`src/rtl/sram_read_arbiter.sv`:
```
// Two-way round-robin read arbiter in front of the shared single-port sequence SRAM.
// Each read is tagged with its owner and the returned word is steered back with a 1-cycle valid.
module sram_read_arbiter #(
  parameter int ADDR_W   = 10,
  parameter int DATA_W   = 48,
  parameter int READ_LAT = 2,
  parameter int Q_BASE   = 0,
  parameter int T_BASE   = 512
) (
  input  logic              clk,
  input  logic              rst_n,
  input  logic              flush_i,
  input  logic              q_request_i,
  input  logic [ADDR_W-1:0] q_addr_i,
  output logic [DATA_W-1:0] q_data_o,
  output logic              q_valid_o,
  input  logic              t_request_i,
  input  logic [ADDR_W-1:0] t_addr_i,
  output logic [DATA_W-1:0] t_data_o,
  output logic              t_valid_o,
  output logic              sram_re_o,
  output logic [ADDR_W-1:0] sram_addr_o,
  input  logic [DATA_W-1:0] sram_data_i,
  output logic              busy_o
);

  localparam logic              OWN_Q     = 1'b0;
  localparam logic              OWN_T     = 1'b1;
  localparam int                TAG_DEPTH = READ_LAT + 1;
  localparam logic [ADDR_W-1:0] Q_BASE_A  = Q_BASE[ADDR_W-1:0];
  localparam logic [ADDR_W-1:0] T_BASE_A  = T_BASE[ADDR_W-1:0];

  logic              r_q_out;
  logic              r_t_out;
  logic              r_last_grant;
  logic              r_sram_re;
  logic [ADDR_W-1:0] r_sram_addr;
  logic [DATA_W-1:0] r_q_data;
  logic [DATA_W-1:0] r_t_data;
  logic              r_q_valid;
  logic              r_t_valid;
  logic              r_busy;
  logic              r_tag_valid [TAG_DEPTH];
  logic              r_tag_owner [TAG_DEPTH];

  logic              w_q_elig;
  logic              w_t_elig;
  logic              w_contest;
  logic              w_grant_q;
  logic              w_grant_t;
  logic              w_grant;
  logic [ADDR_W-1:0] w_q_addr;
  logic [ADDR_W-1:0] w_t_addr;
  logic [ADDR_W-1:0] w_grant_addr;
  logic              w_ret_valid;
  logic              w_ret_q;
  logic              w_ret_t;
  logic              w_q_out_next;
  logic              w_t_out_next;

  // A requester with a read still in flight sits out until its valid has been seen.
  assign w_q_elig  = q_request_i & ~r_q_out & ~flush_i;
  assign w_t_elig  = t_request_i & ~r_t_out & ~flush_i;
  assign w_contest = w_q_elig & w_t_elig;

  assign w_grant_q = w_q_elig & (~w_t_elig | (r_last_grant == OWN_T));
  assign w_grant_t = w_t_elig & (~w_q_elig | (r_last_grant == OWN_Q));
  assign w_grant   = w_grant_q | w_grant_t;

  // Base offsets wrap modulo 2^ADDR_W; the carry is intentionally dropped.
  assign w_q_addr     = q_addr_i + Q_BASE_A;
  assign w_t_addr     = t_addr_i + T_BASE_A;
  assign w_grant_addr = w_grant_t ? w_t_addr : w_q_addr;

  assign w_ret_valid = r_tag_valid[READ_LAT] & ~flush_i;
  assign w_ret_q     = w_ret_valid & (r_tag_owner[READ_LAT] == OWN_Q);
  assign w_ret_t     = w_ret_valid & (r_tag_owner[READ_LAT] == OWN_T);

  always_comb begin
    w_q_out_next = r_q_out;
    if (flush_i) begin
      w_q_out_next = 1'b0;
    end else if (w_grant_q) begin
      w_q_out_next = 1'b1;
    end else if (r_q_valid) begin
      w_q_out_next = 1'b0;
    end
  end

  always_comb begin
    w_t_out_next = r_t_out;
    if (flush_i) begin
      w_t_out_next = 1'b0;
    end else if (w_grant_t) begin
      w_t_out_next = 1'b1;
    end else if (r_t_valid) begin
      w_t_out_next = 1'b0;
    end
  end

  always_ff @(posedge clk or negedge rst_n) begin
    if (!rst_n) begin
      r_q_out      <= 1'b0;
      r_t_out      <= 1'b0;
      r_busy       <= 1'b0;
      r_last_grant <= OWN_T;
    end else begin
      r_q_out <= w_q_out_next;
      r_t_out <= w_t_out_next;
      r_busy  <= w_q_out_next | w_t_out_next;
      if (w_contest) begin
        r_last_grant <= w_grant_t;
      end
    end
  end

  always_ff @(posedge clk or negedge rst_n) begin
    if (!rst_n) begin
      r_sram_re   <= 1'b0;
      r_sram_addr <= '0;
    end else begin
      r_sram_re <= w_grant;
      if (w_grant) begin
        r_sram_addr <= w_grant_addr;
      end
    end
  end

  // Tag stage 0 lines up with sram_re_o; the last stage lines up with sram_data_i.
  always_ff @(posedge clk or negedge rst_n) begin
    if (!rst_n) begin
      r_tag_valid[0] <= 1'b0;
      r_tag_owner[0] <= OWN_Q;
    end else begin
      r_tag_valid[0] <= w_grant;
      r_tag_owner[0] <= w_grant_t;
    end
  end

  genvar gi;
  generate
    for (gi = 1; gi < TAG_DEPTH; gi++) begin : g_tag
      always_ff @(posedge clk or negedge rst_n) begin
        if (!rst_n) begin
          r_tag_valid[gi] <= 1'b0;
          r_tag_owner[gi] <= OWN_Q;
        end else begin
          r_tag_valid[gi] <= r_tag_valid[gi-1] & ~flush_i;
          r_tag_owner[gi] <= r_tag_owner[gi-1];
        end
      end
    end
  endgenerate

  always_ff @(posedge clk or negedge rst_n) begin
    if (!rst_n) begin
      r_q_data  <= '0;
      r_t_data  <= '0;
      r_q_valid <= 1'b0;
      r_t_valid <= 1'b0;
    end else begin
      r_q_valid <= w_ret_q;
      r_t_valid <= w_ret_t;
      if (w_ret_q) begin
        r_q_data <= sram_data_i;
      end
      if (w_ret_t) begin
        r_t_data <= sram_data_i;
      end
    end
  end

  assign q_data_o    = r_q_data;
  assign q_valid_o   = r_q_valid;
  assign t_data_o    = r_t_data;
  assign t_valid_o   = r_t_valid;
  assign sram_re_o   = r_sram_re;
  assign sram_addr_o = r_sram_addr;
  assign busy_o      = r_busy;

endmodule

```
`config.mk`:
```
export PLATFORM = ihp-sg13g2
export DESIGN_NAME = sram_read_arbiter
export DESIGN_NICKNAME = d
export VERILOG_FILES = /design/src/rtl/sram_read_arbiter.sv
export SDC_FILE = /design/constraint.sdc
export NUM_CORES = 1
export LEC_CHECK = 0
export BUFFER_PORTS_ARGS = -buffer_cell sg13g2_buf_2
export CORE_AREA = 18 18 166 169
export CTS_BUF_LIST = sg13g2_buf_4 sg13g2_buf_8
export CTS_CLUSTER_DIAMETER = 120
export CTS_CLUSTER_SIZE = 5
export DETAILED_ROUTE_END_ITERATION = 8
export DIE_AREA = 0 0 184 187
export PLACE_DENSITY_LB_ADDON = 0.25
export SLEW_MARGIN = 0
export SYNTH_ARGS = -nofsm -noshare
export SYNTH_HDL_FRONTEND = slang
export SYNTH_SLANG_ARGS = --single-unit
```
`constraint.sdc`:
```
create_clock -name clk -period 1.25 [get_ports clk]
set_input_delay 0.3125 -clock clk [delete_from_list [all_inputs] [get_ports clk]]
set_output_delay 0.3125 -clock clk [all_outputs]
set_load 0.05 [all_outputs]
```
==> flow_summary.json, run 1 <==
{
  "r2r_cells": 5,
  "crit_family": "compound AO/OA/AOI/OAI gates",
  "die_h_um": 187,
  "setup_viol": 0,
  "dr.pass1.iters": 4,
  "tightest_slew_ns": 0.210,
  "wl_per_cell_um": 31.0,
  "netlist_area_um2": 8570,
  "r2r-end": "sram_addr_o[9]$_DFFE_PN0P_",
  "path_clk_slew_ns": 0.02,
  "skew_ns": 0.0116,
  "path_depth": 5,
  "die_area_um2": 34400,
  "cts.path.max_buffers": 3,
  "hold_end": "r_tag_owner[1]$_DFF_PN0_",
  "cp.buffers_inverters": 1,
  "track_usage": 0.0729,
  "cts_setup_buffers": 0,
  "p_leak_nw": 726,
  "violations": "max-fanout violations",
  "worstSkewPairLatency_ns": 0.30,
  "power.total_mw": 13.7,
  "sw_frac_of_total": 0.260,
  "synth_top_cell_by_area": "dfrbpq_1",
  "netlist_instances": 318,
  "syn_nets": 391,
  "die_w_um": 184,
  "vias": 3244,
  "htreeDepth": 5,
  "overflow": 0,
  "finalHoldViolCount": 0,
  "ys_types": 21,
  "hp-class": "reg -> reg",
  "max_freq_mhz": 981,
  "diodes": 0,
  "drc": 0,
  "p_sw_mw": 3.57,
  "synth_seq_cells": 118,
  "ir_worst_vdd_v": 0.00999,
  "r2r_slack_ns": 0.23,
  "cap_violations": 0,
  "postRouteWirelength_um": 18400,
  "hold-path-cell-count": 0,
  "drtIter0Drc": 128,
  "avgViaCountPerCell": 5.48,
  "ys_seq_area_frac": 0.674,
  "crit_chain": "nand2b_1, a21o_1, buf_1, a21oi_1, a22oi_1",
  "cp_slowest_cell": "a21o_1",
  "pwr-share-comb": 0.214,
  "maxUsedRoutingLayer": "Metal4",
  "grt_pass1_wl_um": 27500,
  "sequentialPowerShare": 0.482,
  "port_buffers": 182,
  "rsz0062_at_grt": "no",
  "cts_buffers": 49,
  "first_global_vias": 3766,
  "wl_metal3_um": 8440,
  "core-area_um2": 21700,
  "required_ns": 1.42,
  "grt_max_degree": 17,
  "cts.sinks": 118,
  "hp-start": "r_tag_owner[2]$_DFF_PN0_",
  "clock-root-buffer": "buf_8",
  "p_int_mw": 10.2,
  "nWellTaps": 0,
  "area_delta_synth_final_pct": 36.0,
  "dr_wl_metal4_um": 195,
  "synthTopCellsByArea": "dfrbpq_1 (67%), mux2_1 (20%), buf_8 (1.7%)",
  "drv_slew": 0,
  "critPathKind": "reg -> reg",
  "num-nets-final": 657,
  "routabilityCongestion": 0.544,
  "slowest_delay_ns": 0.22,
  "metal2_length_um": 9740,
  "slew_headroom": 0.916,
  "fin_crit_sh": 0.816,
  "reg2reg_from": "r_q_out$_DFF_PN0_",
  "start_util": 0.395,
  "clkPwrFrac": 0.304,
  "final_util": 0.537,
  "ioPinCount": 183,
  "syn_avg_cell_area_um2": 27.0,
  "fin_crit_ns": 1.02,
  "critPathLaunchType": "flop",
  "antenna_found_initial": 0,
  "pwr_density_cell_nw_per_um2": 1180,
  "end_kind": "flop",
  "cp_max_fo": 8,
  "rows": 39,
  "dpl.hpwl_um": 14200,
  "status": "complete, but fails checks",
  "post_cts_resized": 0,
  "critPathArrivalTime_ns": 1.19,
  "synth_top_area_share": 0.674,
  "ant_nets": 0,
  "tns_ns": 0,
  "nFillCells": 1159,
  "drv_fanout": 1,
  "cts_tree": "done",
  "final_layout_size_suffix_gt1_frac": 0.439,
  "yosys_warnings": 1,
  "hold_buffers": 0
}
==> layout make-up <==
cell class	instances	area (um2)	area share
inverter	22	120	0.0103
timing repair buffer	234	2200	0.189
sequential	118	5780	0.496
clock buffer	49	1160	0.0992
multi-input combinational	159	2340	0.201
clock inverter	10	54.4	0.00467
==> cells by family (layout without fill, tap and decap cells) <==
group,count (synthesis),after routing,share of synthesized area
flip-flops,118,118,0.674
multiplexers,96,96,0.203
buffers and inverters,41,315,0.0523
AO/OA/AOI/OAI,33,33,0.0374
AND/OR/NAND/NOR,29,29,0.0311
XOR/XNOR,1,1,0.00169
==> stage by stage <==
step	hold WS [ns]	instances	setup slack, ns	area [um2]
2_1_floorplan	0.184	318	0.192	8570
3_3_place_gp	0.186	533	0.0873	10400
3_5_place_dp	0.184	533	0.00861	10400
4_1_cts	0.175	592	0.240	11700
5_1_grt	0.154	592	0.131	11700
6_report	0.191	592	0.231	11700
==> synth_stat cells <==
| cell type | number |
|---|---|
| dfrbpq_1 | 118 |
| a21o_1 | 1 |
| xnor2_1 | 1 |
| a22oi_1 | 10 |
| nand4_1 | 1 |
| mux2_1 | 96 |
| nor2b_1 | 4 |
| o21ai_1 | 12 |
| nand2_2 | 1 |
| nor3_1 | 10 |
| nor2_1 | 4 |
| buf_8 | 6 |
| nand2b_1 | 5 |
| nor2b_2 | 2 |
| buf_16 | 2 |
| buf_2 | 5 |
| buf_1 | 5 |
| or2_1 | 2 |
| buf_4 | 1 |
| inv_1 | 22 |
| a21oi_1 | 10 |
==> how the worst max path moves through the flow <==
stage / startpoint / to / slack (ns)
after global routing: r_q_out$_DFF_PN0_ / sram_addr_o[3]$_DFFE_PN0P_ / 0.13
after floorplan: flush_i / q_data_o[0]$_DFFE_PN0P_ / 0.19
after CTS: r_q_out$_DFF_PN0_ / sram_addr_o[9]$_DFFE_PN0P_ / 0.24
after global placement: flush_i / q_data_o[29]$_DFFE_PN0P_ / 0.09
final: r_q_out$_DFF_PN0_ / sram_addr_o[9]$_DFFE_PN0P_ / 0.23
after detailed placement: flush_i / sram_addr_o[9]$_DFFE_PN0P_ / 0.009
==> flip-flops by register name, indices dropped and copies added, names as in the netlist <==
register	flops
busy_o	1
q_data_o	48
q_valid_o	1
r_last_grant	1
r_q_out	1
r_t_out	1
r_tag_owner	3
r_tag_valid	3
sram_addr_o	10
t_data_o	48
t_valid_o	1
==> per-layer routing <==
metal,up-vias,track usage
Metal1,1747,-
Metal2,1469,0.176
Metal3,28,0.122
Metal4,0,0
Metal5,-,0
==> power by group through the flow <==
stage | Combinational (mW) | Clock [mW] | Sequential (mW)
floorplan | 0.578 | 0 | 7.99
global placement | 2.94 | 0 | 6.65
CTS | 2.98 | 4.24 | 6.63
global route | 3.10 | 4.46 | 6.69
detailed placement | 2.97 | 0 | 6.66
finish | 2.94 | 4.18 | 6.62
==> cells in the final DEF, fill, tap and decap left out, types with 5 or more instances in the layout <==
| cell type | n |
|---|---|
| buf_2 | 195 |
| dfrbpq_1 | 118 |
| mux2_1 | 96 |
| buf_8 | 55 |
| inv_1 | 32 |
| buf_1 | 26 |
| o21ai_1 | 12 |
| nor3_1 | 10 |
| a21oi_1 | 10 |
| a22oi_1 | 10 |
| buf_4 | 7 |
| nand2b_1 | 5 |
(Power assumes the default switching activity.)
==> run 2, diff against run 1 <==
--- a/config.mk
+++ b/config.mk
@@ -5,6 +5,7 @@
 export SDC_FILE = /design/constraint.sdc
 export NUM_CORES = 1
 export LEC_CHECK = 0
+export ABC_AREA = 1
 export BUFFER_PORTS_ARGS = -buffer_cell sg13g2_buf_2
 export CORE_AREA = 18 18 166 169
 export CTS_BUF_LIST = sg13g2_buf_4 sg13g2_buf_8
==> constraint.sdc (replaced) <==
create_clock -name clk -period 0.9 [get_ports clk]
set_input_delay 0.225 -clock clk [delete_from_list [all_inputs] [get_ports clk]]
set_output_delay 0.225 -clock clk [all_outputs]
set_load 0.05 [all_outputs]
==> flow_summary.json, run 2 <==
{
  "max_freq_mhz": 1160,
  "core-area_um2": 21700,
  "nWellTaps": 0,
  "ys_types": 17,
  "htreeDepth": 5,
  "syn_avg_cell_area_um2": 18.2,
  "fin_area_um2": 13300,
  "final_layout_size_suffix_gt1_frac": 0.392,
  "cp_max_fo": 7,
  "cts.path.max_buffers": 3,
  "place_area_um2": 11100,
  "die_area_um2": 34400,
  "die_h_um": 187,
  "drc": 0,
  "first_global_vias": 4396,
  "critPathKind": "reg -> reg",
  "synth_common_cells": "nand2_1 (121), dfrbpq_1 (118), o21ai_1 (97), inv_1 (67), nand3_1 (20)",
  "antenna_found_initial": 0,
  "final_common_cell": "buf_2",
  "synth_seq_cells": 118,
  "hp-class": "in -> reg",
  "overflow": 0,
  "rows": 39,
  "cts.sinks": 118,
  "port_buffers": 182,
  "tightest_slew_ns": 0.159,
  "ioPinCount": 183,
  "ys.flop_type": "dfrbpq_1",
  "clock-root-buffer": "buf_8",
  "netlist_area_um2": 8590,
  "fin_crit_sh": 0.962,
  "num-nets-final": 843,
  "whs_ns": 0.123,
  "end_kind": "flop",
  "placedCellCount": 712,
  "skew_ns": 0.00669,
  "synthTopCellsByArea": "dfrbpq_1 (67%), o21ai_1 (10%), nand2_1 (10%)",
  "routabilityCongestion": 0.550,
  "cts_buffers": 49,
  "power.total_mw": 19.8,
  "status": "complete, but fails checks",
  "grt_max_degree": 17,
  "hold_buffers": 0,
  "yosys_warnings": 1,
  "violations": "max-fanout violations",
  "cts_tree": "done",
  "fin_crit_ns": 0.866,
  "yosysMostFrequentCell": "nand2_1",
  "vias": 4093,
  "instances_no_fill": 778,
  "hold-path-cell-count": 3,
  "dr.pass1.iters": 4,
  "critPathArrivalTime_ns": 1.03,
  "tns_ns": 0,
  "start_util": 0.396,
  "drtIter0Drc": 191,
  "setup_viol": 0,
  "wl_per_cell_um": 25.4,
  "die_w_um": 184,
  "rsz0062_at_grt": "yes",
  "grt_pass1_wl_um": 29200,
  "drv_slew": 0,
  "required_ns": 1.06,
  "syn_nets": 545,
  "dpl.hpwl_um": 15100,
  "synth_top_cell_by_area": "dfrbpq_1",
  "critPathLaunchType": "flop",
  "track_usage": 0.0751,
  "pwr_density_cell_nw_per_um2": 1490,
  "worstSkewPairLatency_ns": 0.30,
  "ir_worst_vdd_v": 0.0154,
  "nFillCells": 1090,
  "netlist_instances": 472,
  "p_leak_nw": 658,
  "area_delta_synth_final_pct": 54.4,
  "path_clk_slew_ns": 0.02,
  "synth_top_area_share": 0.673,
  "cap_violations": 0,
  "postRouteWirelength_um": 19800,
  "ant_nets": 0,
  "r2r_cells": 6,
  "slew_headroom": 0.937,
  "avgViaCountPerCell": 5.26,
  "finalHoldViolCount": 0,
  "diodes": 0,
  "ys_seq_area_frac": 0.673,
  "drv_fanout": 1,
  "final_cell_mix": "buf_2 (119), nand2_1 (118), dfrbpq_1 (115), buf_8 (102), o21ai_1 (97)"
}
-- run 2: path summary, 6_finish.rpt --
path                                          start                    endpoint  slack [ns]
setup / recovery           r_tag_valid[0]$_DFF_PN0_    q_data_o[23]$_DFFE_PN0P_        0.03
hold / removal                       sram_data_i[7]     q_data_o[7]$_DFFE_PN0P_        0.12
setup reg to reg           r_tag_valid[0]$_DFF_PN0_    q_data_o[23]$_DFFE_PN0P_        0.03
hold reg to reg            r_tag_owner[2]$_DFF_PN0_    r_tag_owner[1]$_DFF_PN0_        0.19
max in group asynchronous                     rst_n    q_data_o[28]$_DFFE_PN0P_        0.43
min in group asynchronous                     rst_n  sram_addr_o[6]$_DFFE_PN0P_        0.17
-- run 2: cell families (layout without fill, tap and decap cells) --
group / count (synthesis) / after routing / synth area share
AOI/OAI and AO/OA: 98 / 98 / 0.104
DFF: 118 / 118 / 0.673
xor gates and xnor gates: 1 / 1 / 0.00169
and+or+nand+nor: 161 / 161 / 0.146
buffers and inverters: 94 / 400 / 0.0762
-- run 2: repair_timing --
item	4_1_cts	5_1_grt
endpoints found under the hold margin	0	0
gates resized for setup	9	130
endpoints found under the setup margin	34	111
setup buffers	1	6
pin swaps	1	14
-- run 2: per-layer routing --
metal,GRT usage,wire (um),vias up
Metal1,-,-,2190
Metal2,0.179,10500,1856
Metal3,0.127,9090,47
Metal4,0,215,0
Metal5,0,0,-
-- run 2: metrics by stage --
stage | utilization | setup slack [ns]
detailed placement | 0.509 | -0.277
global placement | 0.509 | -0.127
finish | 0.611 | 0.0342
CTS | 0.566 | 0.000843
floorplan | - | 0.0878
global route | 0.611 | -0.0287
-- run 2: area by class of cell --
| type | instances | area (um2) | share of cell area |
|---|---|---|---|
| clock buffers | 49 | 1160 | 0.0871 |
| clock inverters | 10 | 54.4 | 0.00410 |
| inverters | 67 | 368 | 0.0278 |
| multi-input cells | 260 | 2180 | 0.165 |
| flip-flops and latches | 118 | 5790 | 0.436 |
| repair buffers | 274 | 3720 | 0.280 |
-- run 2: report_power, final --
part | switching (mW) | internal [mW]
logic | 2.86 | 1.79
registers | 0.506 | 8.77
clock network | 1.85 | 4.00
-- run 2: worst max-delay path, cell delays in order (launching register included) --
cell and delay [ns]:
dfrbpq_1 0.16, nor2b_2 0.12, nand2_2 0.09, buf_8 0.10
buf_4 0.07, buf_2 0.10, o21ai_1 0.09
==> run 3, diff against run 2 <==
--- a/config.mk
+++ b/config.mk
@@ -13,6 +13,7 @@
 export CTS_CLUSTER_SIZE = 5
 export DETAILED_ROUTE_END_ITERATION = 8
 export DIE_AREA = 0 0 184 187
+export GPL_TIMING_DRIVEN = 0
 export PLACE_DENSITY_LB_ADDON = 0.25
 export SLEW_MARGIN = 0
 export SYNTH_ARGS = -nofsm -noshare
==> flow_summary.json, run 3 (synthesis results as in run 2) <==
{
  "ant_nets": 0,
  "nWellTaps": 0,
  "status": "complete, but fails checks",
  "hp-class": "in -> reg",
  "overflow": 0,
  "postRouteWirelength_um": 22800,
  "start_util": 0.396,
  "grt_max_degree": 17,
  "rows": 39,
  "first_global_vias": 4473,
  "final_util": 0.645,
  "path_depth": 8,
  "fin_crit_sh": 1.10,
  "crit_family": "buffers and inverters",
  "drc": 0,
  "max_freq_mhz": 1010,
  "hold_buffers": 0,
  "dr_wl_metal4_um": 479,
  "routabilityCongestion": 0.552,
  "place_ws_ns": -0.641,
  "htreeDepth": 5,
  "dr.pass1.iters": 4,
  "grt_use_metal2": 0.204,
  "avgViaCountPerCell": 5.47,
  "skew_ns": 0.00383,
  "cp_max_fo": 8,
  "final_cell_mix": "buf_2 (132), nand2_1 (106), dfrbpq_1 (106), buf_8 (100), o21ai_1 (97)",
  "cp_slowest_cell": "dfrbpq_1",
  "wl_metal3_um": 10000,
  "die_area_um2": 34400,
  "pwr_density_cell_nw_per_um2": 1420,
  "violations": "max-fanout violations, negative setup slack",
  "worst_slack_ns": -0.0888,
  "drv_fanout": 1,
  "die_w_um": 184,
  "final_common_cell": "buf_2",
  "slowest_delay_ns": 0.16,
  "hold-path-cell-count": 3,
  "placedCellCount": 698,
  "drtIter0Drc": 210,
  "clock-root-buffer": "buf_8",
  "worstSkewPairLatency_ns": 0.30,
  "grt_pass1_wl_um": 32100,
  "cts.path.max_buffers": 3,
  "dpl.hpwl_um": 16400,
  "critPathLaunchType": "flop",
  "final_layout_size_suffix_gt1_frac": 0.419,
  "instances_no_fill": 785,
  "slew_headroom": 0.896,
  "cpMostUsedCell": "buf_16",
  "required_ns": 1.05,
  "p_leak_nw": 632,
  "critPathKind": "reg -> reg",
  "grtUsagemetal3": 0.138,
  "rsz0062_at_grt": "yes",
  "die_h_um": 187,
  "vias": 4296,
  "ioPinCount": 183,
  "fin_crit_ns": 0.989,
  "tightest_slew_ns": 0.260,
  "num-nets-final": 850,
  "metal2_length_um": 12200,
  "cts_tree": "done",
  "r2r_cells": 8,
  "critPathArrivalTime_ns": 1.14,
  "core-area_um2": 21700,
  "crit_chain": "nor2b_2, nand2_2, buf_8, buf_16, buf_2, buf_16, buf_16, o21ai_1",
  "cts.sinks": 118,
  "metal4_usage": 0.000799,
  "antenna_found_initial": 0,
  "track_usage": 0.0836,
  "area_delta_synth_final_pct": 63.0,
  "cap_violations": 0,
  "ir_worst_vdd_v": 0.0237,
  "port_buffers": 182,
  "wl_per_cell_um": 29.0,
  "cts_buffers": 49,
  "end_kind": "flop",
  "setup_viol": 64,
  "drv_slew": 0,
  "grt_busiest_layer": "Metal2",
  "cp.buffers_inverters": 5,
  "finalHoldViolCount": 0,
  "path_clk_slew_ns": 0.02,
  "diodes": 0,
  "tns_ns": -2.68
}
## run 3: layer usage
layer / vias up / share of wire
Metal4: 0 / 0.021
Metal2: 2010 / 0.54
Metal1: 2209 / -
Metal3: 77 / 0.44
Metal5: - / 0
## run 3: power by group
part	internal (mW)	switching (mW)	total (mW)
clock	4.00	1.83	5.83
sequential	8.78	0.516	9.30
combinational	1.87	2.95	4.82
## run 3: repair_timing
action                                  4_1_cts  5_1_grt
hold endpoints to repair                      0        0
endpoints found under the setup margin      115      169
gates resized for setup                     102      175
setup buffers                                17       19
pin swaps                                    15       25
## run 3: worst paths after layout
kind                       slack [ns]                      from                  endpoint
min                              0.12           sram_data_i[33]  q_data_o[33]$_DFFE_PN0P_
max                             -0.09  r_tag_valid[0]$_DFF_PN0_  t_data_o[25]$_DFFE_PN0P_
max in group asynchronous        0.03                     rst_n  q_data_o[11]$_DFFE_PN0P_
max reg2reg                     -0.09  r_tag_valid[0]$_DFF_PN0_  t_data_o[25]$_DFFE_PN0P_
min reg2reg                      0.19  r_tag_owner[1]$_DFF_PN0_  r_tag_owner[0]$_DFF_PN0_
min in group asynchronous        0.33                     rst_n   t_data_o[4]$_DFFE_PN0P_
## run 3: cell type report
type | instances | area, um2
plain buffers | 24 | 753
clock buffers | 49 | 1160
clock inverters | 10 | 54.4
fillers | 1030 | 7710
inverters | 67 | 370
multi-input cells | 260 | 2230
flip-flops and latches | 118 | 5800
repair buffers | 257 | 3650
## run 3: worst register-to-register path: stages, from the launching register on
cell      delay (ns)
dfrbpq_1        0.16
nor2b_2         0.12
nand2_2         0.07
buf_8           0.09
buf_16          0.07
buf_2           0.09
buf_16          0.08
buf_16          0.07
o21ai_1         0.10
## run 3: metrics by stage
step / instance area [um2] / hold slack, ns / total power [mW]
global route: 14000 / 0.104 / 20.6
CTS: 12700 / 0.106 / 19.1
floorplan: 8590 / 0.184 / 11.7
finish: 14000 / 0.119 / 20.0
global placement: 10200 / 0.184 / 13.1
detailed placement: 10600 / 0.185 / 13.2
